**config.mk**
```make
export PLATFORM = asap7
export DESIGN_NAME = mem_stream_scheduler
export DESIGN_NICKNAME = d
export VERILOG_FILES = /design/src/rtl/mem_stream_scheduler.sv
export SDC_FILE = /design/constraint.sdc
export NUM_CORES = 1
export LEC_CHECK = 0
export BUFFER_PORTS_ARGS = -buffer_cell BUFx2_ASAP7_75t_R
export CAP_MARGIN = 40
export CORE_MARGIN = 2.5
export CORE_UTILIZATION = 57
export CORNER = BC
export DETAILED_ROUTE_END_ITERATION = 8
export PLACE_DENSITY = 0.8
export SETUP_SLACK_MARGIN = 50.0
export SLEW_MARGIN = 15
export SYNTH_ARGS = -nofsm -noshare
export SYNTH_HDL_FRONTEND = slang
export SYNTH_SLANG_ARGS = --single-unit
```
**constraint.sdc**
```tcl
# times in ps, capacitances in fF
create_clock -name clk -period 770 [get_ports clk]
set_clock_uncertainty 20 [all_clocks]
set_input_delay 192.5 -clock clk [delete_from_list [all_inputs] [get_ports clk]]
set_output_delay 192.5 -clock clk [all_outputs]
set_load 2 [all_outputs]
```
**src/rtl/mem_stream_scheduler.sv**
```systemverilog
// Purpose : sequences frame playback from streamer memory. It issues (addr, len)
//           requests to the memory-to-AXIS engine and detects each frame's end by
//           tapping the engine's output stream.
// Latency : req_valid rises 1 cycle after entering ISSUE and 2 cycles after a tlast
//           beat (gap=0), or N+2 cycles after it (gap=N). done pulses on the cycle
//           after the final tlast beat.
// Backpressure: the request is held stable until req_ready; stream beats only
//           count when mon_tvalid & mon_tready.
// Ports   : clk, rst (sync, active-high); start/stop pulses; cfg_addr/len/step/
//           repeat/gap (latched at start); req_valid/ready/addr/len request channel;
//           mon_tvalid/tready/tlast stream tap; busy, done, error, frame_count status.
// Option  : define MEM_STREAM_SCHED_WDT_EN to enable the WAIT_FRAME watchdog.
module mem_stream_scheduler #(
  parameter  int C_MEM_SIZE    = 4,
  parameter  int C_COUNT_WIDTH = 16,
  parameter  int C_WDT_CYCLES  = 1024,
  localparam int AW = (C_MEM_SIZE > 1) ? $clog2(C_MEM_SIZE) : 1,
  localparam int LW = $clog2(C_MEM_SIZE + 1)
) (
  input  logic                     clk,
  input  logic                     rst,
  input  logic                     start,
  input  logic                     stop,
  input  logic [AW-1:0]            cfg_addr,
  input  logic [LW-1:0]            cfg_len,
  input  logic [AW-1:0]            cfg_step,
  input  logic [C_COUNT_WIDTH-1:0] cfg_repeat,
  input  logic [C_COUNT_WIDTH-1:0] cfg_gap,
  output logic                     req_valid,
  input  logic                     req_ready,
  output logic [AW-1:0]            req_addr,
  output logic [LW-1:0]            req_len,
  input  logic                     mon_tvalid,
  input  logic                     mon_tready,
  input  logic                     mon_tlast,
  output logic                     busy,
  output logic                     done,
  output logic                     error,
  output logic [C_COUNT_WIDTH-1:0] frame_count
);

  typedef enum logic [2:0] {
    S_IDLE,
    S_ISSUE,
    S_WAIT_FRAME,
    S_GAP,
    S_DONE
  } state_t;

  localparam logic [AW:0] MEM_SIZE_X = (AW+1)'(C_MEM_SIZE);

  state_t                   state;
  logic [AW-1:0]            step_q;
  logic [C_COUNT_WIDTH-1:0] repeat_q;
  logic [C_COUNT_WIDTH-1:0] gap_q;
  logic [C_COUNT_WIDTH-1:0] gap_cnt;
  logic                     stop_pend;

  logic                     beat;
  logic                     frame_end;
  logic [AW:0]              addr_sum;
  logic [AW:0]              addr_wrap;
  logic [AW-1:0]            addr_next;
  logic [C_COUNT_WIDTH-1:0] fc_next;
  logic                     repeat_hit;

  assign beat      = mon_tvalid & mon_tready;
  assign frame_end = beat & mon_tlast;

  // Address advance is done one bit wider so the modulo wrap also works for
  // memory depths that are not a power of two.
  always_comb begin
    addr_sum  = {1'b0, req_addr} + {1'b0, step_q};
    addr_wrap = (addr_sum >= MEM_SIZE_X) ? (addr_sum - MEM_SIZE_X) : addr_sum;
    addr_next = addr_wrap[AW-1:0];
  end

  // Saturating frame counter; repeat_q == 0 means run until stopped.
  assign fc_next    = (frame_count == {C_COUNT_WIDTH{1'b1}}) ? frame_count
                                                             : frame_count + 1'b1;
  assign repeat_hit = (repeat_q != '0) && (fc_next == repeat_q);

`ifdef MEM_STREAM_SCHED_WDT_EN
  localparam int WW = $clog2(C_WDT_CYCLES + 1);
  localparam logic [WW-1:0] WDT_LAST = WW'(C_WDT_CYCLES - 1);
  logic [WW-1:0] wdt_cnt;
  logic          error_q;
  assign error = error_q;
`else
  assign error = 1'b0;
`endif

  always_ff @(posedge clk) begin
    if (rst) begin
      state       <= S_IDLE;
      req_valid   <= 1'b0;
      req_addr    <= '0;
      req_len     <= '0;
      busy        <= 1'b0;
      done        <= 1'b0;
      frame_count <= '0;
      step_q      <= '0;
      repeat_q    <= '0;
      gap_q       <= '0;
      gap_cnt     <= '0;
      stop_pend   <= 1'b0;
`ifdef MEM_STREAM_SCHED_WDT_EN
      wdt_cnt     <= '0;
      error_q     <= 1'b0;
`endif
    end else begin
      done <= 1'b0;
      case (state)
        S_IDLE: begin
          // start beats a simultaneous stop: stop is simply not looked at here.
          if (start) begin
            req_addr    <= cfg_addr;
            req_len     <= cfg_len;
            step_q      <= cfg_step;
            repeat_q    <= cfg_repeat;
            gap_q       <= cfg_gap;
            frame_count <= '0;
            stop_pend   <= 1'b0;
            busy        <= 1'b1;
`ifdef MEM_STREAM_SCHED_WDT_EN
            error_q     <= 1'b0;
`endif
            if (cfg_len == '0) begin
              state <= S_DONE;
              done  <= 1'b1;
            end else begin
              state <= S_ISSUE;
            end
          end
        end

        S_ISSUE: begin
          // An accepted request wins over a same-cycle stop, which is then
          // deferred to the end of the frame.
          if (req_valid && req_ready) begin
            req_valid <= 1'b0;
            stop_pend <= stop_pend | stop;
            state     <= S_WAIT_FRAME;
`ifdef MEM_STREAM_SCHED_WDT_EN
            wdt_cnt   <= '0;
`endif
          end else if (stop) begin
            req_valid <= 1'b0;
            state     <= S_DONE;
            done      <= 1'b1;
          end else begin
            req_valid <= 1'b1;
          end
        end

        S_WAIT_FRAME: begin
          if (stop) stop_pend <= 1'b1;
          if (frame_end) begin
            frame_count <= fc_next;
            req_addr    <= addr_next;
            if (repeat_hit || stop_pend || stop) begin
              state <= S_DONE;
              done  <= 1'b1;
            end else if (gap_q == '0) begin
              state <= S_ISSUE;
            end else begin
              gap_cnt <= gap_q;
              state   <= S_GAP;
            end
          end
`ifdef MEM_STREAM_SCHED_WDT_EN
          else if (beat) begin
            wdt_cnt <= '0;
          end else if (wdt_cnt == WDT_LAST) begin
            // Engine stalled: abandon the run without counting the frame.
            error_q <= 1'b1;
            state   <= S_DONE;
            done    <= 1'b1;
          end else begin
            wdt_cnt <= wdt_cnt + 1'b1;
          end
`endif
        end

        S_GAP: begin
          if (stop) begin
            state <= S_DONE;
            done  <= 1'b1;
          end else if (gap_cnt <= 1) begin
            state <= S_ISSUE;
          end else begin
            gap_cnt <= gap_cnt - 1'b1;
          end
        end

        S_DONE: begin
          busy  <= 1'b0;
          state <= S_IDLE;
        end

        default: state <= S_IDLE;
      endcase
    end
  end

endmodule
```
==> flow_summary.yaml, run 1 <==
global_routing:
  grt_pass1_wl_mm: 2.418
  grt_max_degree: 45
  use_m3: 0.1263
  m2_usage: 0.1617
  busiest_layer: "M2"
  overflow: 0
  grt_pass1_vias: 4725
  m4_usage: 0.03948
  grtUsageTotal: 0.07091
drt:
  routedWlPerCell_um: 2.250
  vias: 5350
  drt_pass1_iterations: 4
  route.detailed.drc: 0
  drtIter0Drc: 148
  viasPerCell: 7.822
  antenna_left: 0
  drt_wl_total_mm: 1.539
cts:
  cts_max_level: 3
  cts_tree: "done"
  clock_latency_ps: 48
  cts_num_sinks: 78
  cts_resized: 0
  postCtsSetupBuffers: 0
  cts-root-buf: "BUFx4"
  clk_path_buf_depth: 2
  path_clk_slew_ps: 18
  cts_buffers: 9
  cts-hold-fix-buffers: 0
power:
  power_density_nw_per_um2: 8092
  ir_drop_v: 0.004159
  combPwrFrac: 0.455
  p_leak_uw: 0.05005
  power.switching_uw: 216.0
  p_int_uw: 391.2
  power_frac_seq: 0.397
  p_clk_frac: 0.148
  sw_frac_of_total: 0.3557
floorplan:
  ioPinCount: 72
  die-height_um: 15.97
  dieArea_um2: 255.0
  rows: 39
  start_util: 0.5971
  die_w_um: 15.97
  core_area_um2: 114.9
sta:
  finalCriticalPeriod_ps: 430.5
  max_slew_margin: 0.6059
  tightest_slew_ps: 126.1
  slew_violations: 0
  setup_tns_ps: 0
  hold_violations: 0
  fin_hold_ws_ps: 28.61
  fmax_mhz: 2323
  grt_setup_unrepaired: "false"
  finalSetupViolCount: 0
  period_share: 0.5591
logic_synthesis:
  syn-cell-area_um2: 68.58
  synthTopCellsByArea: "DFFHQNx1 33%, OA211x2 9.5%, AO21x1 5.0%"
  synth_comb_area_leader: "compound AO/OA/AOI/OAI gates"
  ys.flop_type: "DFFHQNx1"
  ys.warnings.count: 1
  syn_inst: 556
  synthXorXnorAreaFrac: 0.05655
  yosysUniqueCellTypes: 39
  synth_compound_area_frac: 0.2847
  syn-num-nets: 603
  synth_fa_ha_area_frac: 0
  yosys.area.top_type: "DFFHQNx1"
  synth_top_area_frac: 0.3316
  synth_seq_area_share: 0.3316
  async_reset_ff_frac: 0
  syn_avg_cell_area_um2: 0.1234
  ys_ff_latch: 78
  synth-simple-area-share: 0.2421
worst_setup_path:
  critPathBufInv: 2
  critPathMostFrequentCell: "OA21x2"
  start_kind: "primary input"
  critPathMaxFanout: 17
  cp_slowest_cell: "NAND2x1"
  slowest_delay_ps: 45
  crit_family: "simple AND/OR/NAND/NOR gates"
  cp.arrival_ps: 449
  path_cells: "BUFx2 > AND3x1 > NAND2x1 > OA21x2 > AO21x1 > OR2x2 > INVx1 > OA21x2 > AO32x1"
  worstSetupPathType: "in2reg"
  cp-end-kind: "flip-flop"
  worstPathRequired_ps: 788
status:
  outcome: "complete, no violations"
flow_run:
  cap_violations: 0
finish:
  area_growth_pct: 9.418
  final_common_cell: "DFFHQNx1"
  diodes: 0
  stdcell_area_um2: 75.04
  final_nets: 650
  final_cell_mix: "78 x DFFHQNx1, 72 x BUFx2, 64 x INVx1"
  finalNonFillerCells: 684
  layout-drive-gt1-share: 0.3911
placed_design:
  gp_congestion: 0.5892
  portBuffers: 70
  post-dp-hpwl_mm: 1.137
  dp_cells: 669
  place_area_um2: 73.44
min_path:
  hold_class: "reg2reg"
[worst paths after layout]
| check | startpoint | to | cells after the start | slack [ps] |
|---|---|---|---|---|
| max | mon_tlast | gap_cnt[9] | 9 | 339 |
| min | gap_cnt[6] | gap_cnt[6] | 2 | 29 |
| max reg2reg | frame_count[0] | gap_cnt[11] | 9 | 370 |
| min reg2reg | gap_cnt[6] | gap_cnt[6] | 2 | 29 |
[cell type report]
class                   count  area, um^2
multi-input cells         376       40.07
fillers                   588       39.82
flip-flops and latches     78       22.74
repair buffers             73       5.745
inverters                  64       2.799
well taps                  78       2.274
clock buffers              13       1.298
clock inverters             1     0.07290
tie cells                   1     0.04374
[stage by stage]
| stage | setup WS (ps) | utilization | total power, uW |
|---|---|---|---|
| finish | 339.5 | 0.6533 | 607.2 |
| global route | 334.5 | 0.6533 | 626.3 |
| CTS | 344.3 | 0.6513 | 605.5 |
| detailed placement | 290.4 | 0.6394 | 519.5 |
| global placement | 295.9 | 0.6366 | 517.4 |
| floorplan | 360.4 | - | 485.0 |
[cells by family after synthesis]
| kind of cell | after synthesis |
|---|---|
| simple gates | 179 |
| flops | 78 |
| compound gates | 173 |
| other cells | 1 |
| xor+xnor | 24 |
| buf+inv | 101 |
[worst min-delay path: cells and delay by family (launching register included)]
kind                   cells  cell delay, ps
AO/OA/AOI/OAI              1              16
flip-flops                 1              39
buffers and inverters      1               6
[state kept, by name, summed over array words and instances, names as in the netlist, 2 cells and up]
| name | count |
|---|---|
| frame_count | 16 |
| gap_cnt | 16 |
| gap_q | 16 |
| repeat_q | 16 |
| req_addr | 2 |
| req_len | 3 |
| state | 3 |
| step_q | 2 |
[metal layers]
layer  up-vias  wire length, um  part of all wire
M1        2048                -                 -
M2        2845              587              0.38
M3         413              672              0.44
M4          44              240              0.16
M5           0               39             0.025
M6           0                0                 0
M7           -                0                 0
[cells in the mapped netlist, types with 3 or more instances]
| master | number |
|---|---|
| DFFHQNx1 | 78 |
| INVx1 | 64 |
| OA211x2 | 56 |
| AO21x1 | 39 |
| NAND2x1 | 39 |
| BUFx2 | 31 |
| AND2x2 | 25 |
| NOR2x1 | 23 |
| OR2x2 | 21 |
| OR3x1 | 19 |
| AND4x1 | 18 |
| XNOR2x2 | 18 |
| AND3x1 | 16 |
| AO32x1 | 16 |
| OA21x2 | 15 |
| AOI21x1 | 12 |
| OAI21x1 | 12 |
| OR4x1 | 9 |
| AO22x1 | 6 |
| OAI22x1 | 4 |
| XOR2x2 | 4 |
| AO221x1 | 3 |
| BUFx6f | 3 |
[power groups by stage]
stage / Combinational [uW] / Clock, uW / Sequential (uW)
after floorplan: 242 / 0 / 243
after global placement: 271 / 0 / 246
after detailed placement: 273 / 0 / 247
after CTS: 274 / 90.5 / 241
after global routing: 288 / 95.0 / 243
final: 276 / 90.0 / 241
Note: power is estimated with default switching activity, not from simulation.
==> run 2, diff against run 1 <==
- CORE_UTILIZATION: 57 -> 53
- PLACE_DENSITY: 0.8 -> 0.79
- clock period: 770 -> 360 ps (I/O delays scaled with it)
==> flow_summary.yaml, run 2 (synthesized netlist as in run 1, its figures left out) <==
floorplan:
  die-height_um: 16.38
  core_area_um2: 124.9
  die_w_um: 16.38
  rows: 41
  dieArea_um2: 268.1
  start_util: 0.5490
  ioPinCount: 72
cts:
  cts_num_sinks: 78
  clk_path_buf_depth: 2
  clock_latency_ps: 50
  cts_buffers: 9
  path_clk_slew_ps: 19
  cts_max_level: 3
  cts_tree: "done"
  cts-root-buf: "BUFx4"
sta:
  setup_ws_ps: 40.32
  period_share: 0.8880
  fin_hold_ws_ps: 28.68
  max_slew_margin: 0.7515
  fmax_mhz: 3128
  setup_tns_ps: 0
  hold_violations: 0
  finalCriticalPeriod_ps: 319.7
  slew_violations: 0
  grt_setup_unrepaired: "true"
  tightest_slew_ps: 79.51
  finalSetupViolCount: 0
finish:
  area_growth_pct: 12.95
  register_area_um2: 22.74
  final_cell_mix: "78 x DFFHQNx1, 72 x BUFx2, 64 x INVx1"
  stdcell_area_um2: 77.46
  fill_cells: 672
  multiInputGateArea_um2: 40.61
  final_nets: 672
  diodes: 0
  final_common_cell: "DFFHQNx1"
  layout-drive-gt1-share: 0.4165
drt:
  drtIter0Drc: 187
  drt_wl_total_mm: 1.634
  drt_pass1_iterations: 4
  viasPerCell: 7.595
  route.detailed.drc: 0
  antenna_left: 0
  vias: 5400
  routedWlPerCell_um: 2.298
placed_design:
  place_ws_ps: 25.60
  place_area_um2: 74.80
  portBuffers: 70
  post-dp-hpwl_mm: 1.209
  gp_congestion: 0.5951
global_routing:
  grt_max_degree: 48
  grtUsageTotal: 0.07344
  grt_pass1_vias: 4949
  grt_pass1_wl_mm: 2.553
  overflow: 0
worst_setup_path:
  worstSetupPathType: "reg2reg"
  cp-end-kind: "flip-flop"
  worstPathRequired_ps: 381
  critPathMaxFanout: 7
  cp.arrival_ps: 340
  start_kind: "flip-flop"
flow_run:
  cap_violations: 0
min_path:
  hold_class: "reg2reg"
power:
  ir_drop_v: 0.009601
  power_density_nw_per_um2: 17210
  p_leak_uw: 0.05303
status:
  outcome: "complete, no violations"
## run 2: worst paths after layout
kind,from,to,slack [ps],cells past startpoint
setup / recovery,frame_count[4],gap_cnt[1],40,10
hold / removal,req_valid,req_valid,29,2
setup reg to reg,frame_count[4],gap_cnt[1],40,10
hold reg to reg,req_valid,req_valid,29,2
## run 2: through the flow
stage / util / cells / power, uW
finish: 0.6200 / 711 / 1333
global route: 0.6200 / 711 / 1375
CTS: 0.6196 / 711 / 1332
detailed placement: 0.5987 / 687 / 1112
global placement: 0.5987 / 687 / 1105
floorplan: - / 556 / 1041
## run 2: layout make-up
cell class / count / area share
clock buffer: 13 / 0.01976
sequential: 78 / 0.2936
timing repair buffer: 93 / 0.09260
inverter: 64 / 0.03614
multi-input combinational: 378 / 0.5242
tap: 82 / 0.03087
clock inverter: 2 / 0.002259
tie: 1 / 0.0005647
## run 2: worst max-delay path, stage by stage (launching register included)
cell and delay [ps]:
DFFHQNx1 40, OR5x1 40, BUFx3 20, OR3x2 29
OR2x6 22, AO21x1 18, XOR2x2 26, AND5x2 29
AO21x2 28, AO22x1 19, AO32x1 18
## run 2: where the power goes
part | leakage, uW | internal [uW] | switching [uW]
clock network | 0.00136 | 108 | 118
registers | 0.0127 | 446 | 70.2
logic | 0.0390 | 305 | 286
## run 2: timing repair
| item | 4_1_cts | 5_1_grt |
|---|---|---|
| resized for setup | 2 | 1 |
| setup buffers | 7 | 0 |
| pin swaps | 5 | 4 |
| setup endpoints to repair | 20 | 20 |
| hold buffers | 0 | 0 |
| cloned | 2 | 0 |
## run 2: per-layer routing
layer  vias up  track usage  share of wire  routed length [um]
M4          40      0.03838           0.14                 229
M5           2      0.01359          0.018                  29
M2        2860       0.1602           0.37                 600
M3         402       0.1451           0.47                 772
M1        2096            -              -                   -
M7           -            0              0                   0
M6           0            0         0.0012                   2
==> run 3, diff against run 2 <==
- BUFFER_PORTS_ARGS: -buffer_cell BUFx2_ASAP7_75t_R -> -buffer_cell BUFx3_ASAP7_75t_R
- CORE_MARGIN: 2.5 -> 0.5
==> flow_summary.yaml, run 3 (synthesized netlist as in run 1, its figures left out) <==
global_routing:
  grt_pass1_wl_mm: 2.352
  grtUsageTotal: 0.1209
  grt_pass1_vias: 4891
  grt_max_degree: 67
  overflow: 0
floorplan:
  die-height_um: 12.38
  start_util: 0.5490
  core_area_um2: 124.9
  dieArea_um2: 153.1
  ioPinCount: 72
  die_w_um: 12.38
  rows: 41
drt:
  viasPerCell: 7.596
  drtIter0Drc: 125
  dr_wl_m3_um: 700
  drt_pass1_iterations: 4
  wl_m4_um: 163
  drt_wl_total_mm: 1.464
  wl_m2_um: 564
  vias: 5401
  route.detailed.drc: 0
  routedWlPerCell_um: 2.059
  antenna_left: 0
finish:
  final_nets: 672
  layout-drive-gt1-share: 0.4181
  diodes: 0
  fill_cells: 640
  final_cell_mix: "91 x BUFx3, 78 x DFFHQNx1, 64 x INVx1"
  final_common_cell: "BUFx3"
  finish.utilization: 0.6280
  area_growth_pct: 14.39
sta:
  setup_tns_ps: 0
  tightest_slew_ps: 75.13
  grt_setup_unrepaired: "true"
  finalSetupViolCount: 0
  fin_hold_ws_ps: 30.59
  fmax_mhz: 3141
  slew_violations: 0
  period_share: 0.8844
  max_slew_margin: 0.7652
  hold_violations: 0
  setup_ws_ps: 41.62
  finalCriticalPeriod_ps: 318.4
worst_setup_path:
  cp-end-kind: "flip-flop"
  worstPathRequired_ps: 380
  worst_r2r_startpoint: "frame_count[2]"
  critPathCapture: "gap_cnt[2]"
  crit_start: "frame_count[2]"
  critPathMaxFanout: 7
  cp.arrival_ps: 338
  reg2regPathDepth: 10
  worstSetupPathType: "reg2reg"
  rrSetupSlack_ps: 42
  start_kind: "flip-flop"
  r2r_end: "gap_cnt[2]"
power:
  power_density_nw_per_um2: 16910
  ir_drop_v: 0.009739
  p_leak_uw: 0.05488
placed_design:
  gp_congestion: 0.5904
  post-dp-hpwl_mm: 1.035
  place_ws_ps: 22.66
  portBuffers: 70
cts:
  cts_max_level: 3
  cts_num_sinks: 78
  path_clk_slew_ps: 18
  cts_buffers: 9
  cts_tree: "done"
  clock_latency_ps: 48
  cts-root-buf: "BUFx4"
  clk_path_buf_depth: 2
flow_run:
  cap_violations: 0
min_path:
  hold_class: "reg2reg"
status:
  outcome: "complete, no violations"
[run 3: worst min path at each step]
stage / from / end / slack, ps / cells past startpoint
global route: gap_cnt[6] / gap_cnt[6] / 31 / 2
global placement: req_valid / req_valid / 28 / 2
CTS: gap_cnt[6] / gap_cnt[6] / 30 / 2
finish: gap_cnt[6] / gap_cnt[6] / 31 / 2
floorplan: req_valid / req_valid / 26 / 2
detailed placement: gap_cnt[6] / gap_cnt[6] / 30 / 2
[run 3: per-layer routing]
metal	track usage	share of wire
M7	0	0
M6	0	0
M4	0.03821	0.11
M3	0.2340	0.48
M2	0.2907	0.39
M5	0.02871	0.024
[run 3: timing repair]
item,4_1_cts,5_1_grt
setup endpoints to repair,19,20
pin swaps,7,6
cloned,2,0
setup buffers,8,0
hold buffers,0,0
gates resized for setup,3,2
[run 3: cell type report]
class / instances / area, um^2 / share of cell area
clock buffers: 15 / 1.604 / 0.02044
inverters: 64 / 2.799 / 0.03568
multi-input cells: 378 / 40.62 / 0.5177
flip-flops and latches: 78 / 22.74 / 0.2899
well taps: 82 / 2.391 / 0.03048
tie cells: 1 / 0.04374 / 0.0005575
repair buffers: 93 / 8.252 / 0.1052
[run 3: power breakdown]
part,internal (uW),total [uW],switching (uW)
sequential,447,516,69.0
clock,102,211,109
combinational,312,600,288
[run 3: metrics by stage]
stage | power [uW] | cells | area [um^2]
5_1_grt | 1367 | 711 | 78.46
3_3_place_gp | 1113 | 686 | 75.73
4_1_cts | 1326 | 711 | 78.38
2_1_floorplan | 1041 | 556 | 68.80
6_report | 1327 | 711 | 78.46
3_5_place_dp | 1119 | 686 | 75.73
[run 3: worst max-delay path, stage by stage (launching register included)]
cell and delay (ps):
DFFHQNx1 39, OR5x1 42, BUFx6f 18, OR4x1 35, XNOR2x1 12, AND4x1 23
OA22x2 19, AND5x2 35, AO21x2 28, AND4x1 24, AO21x1 12
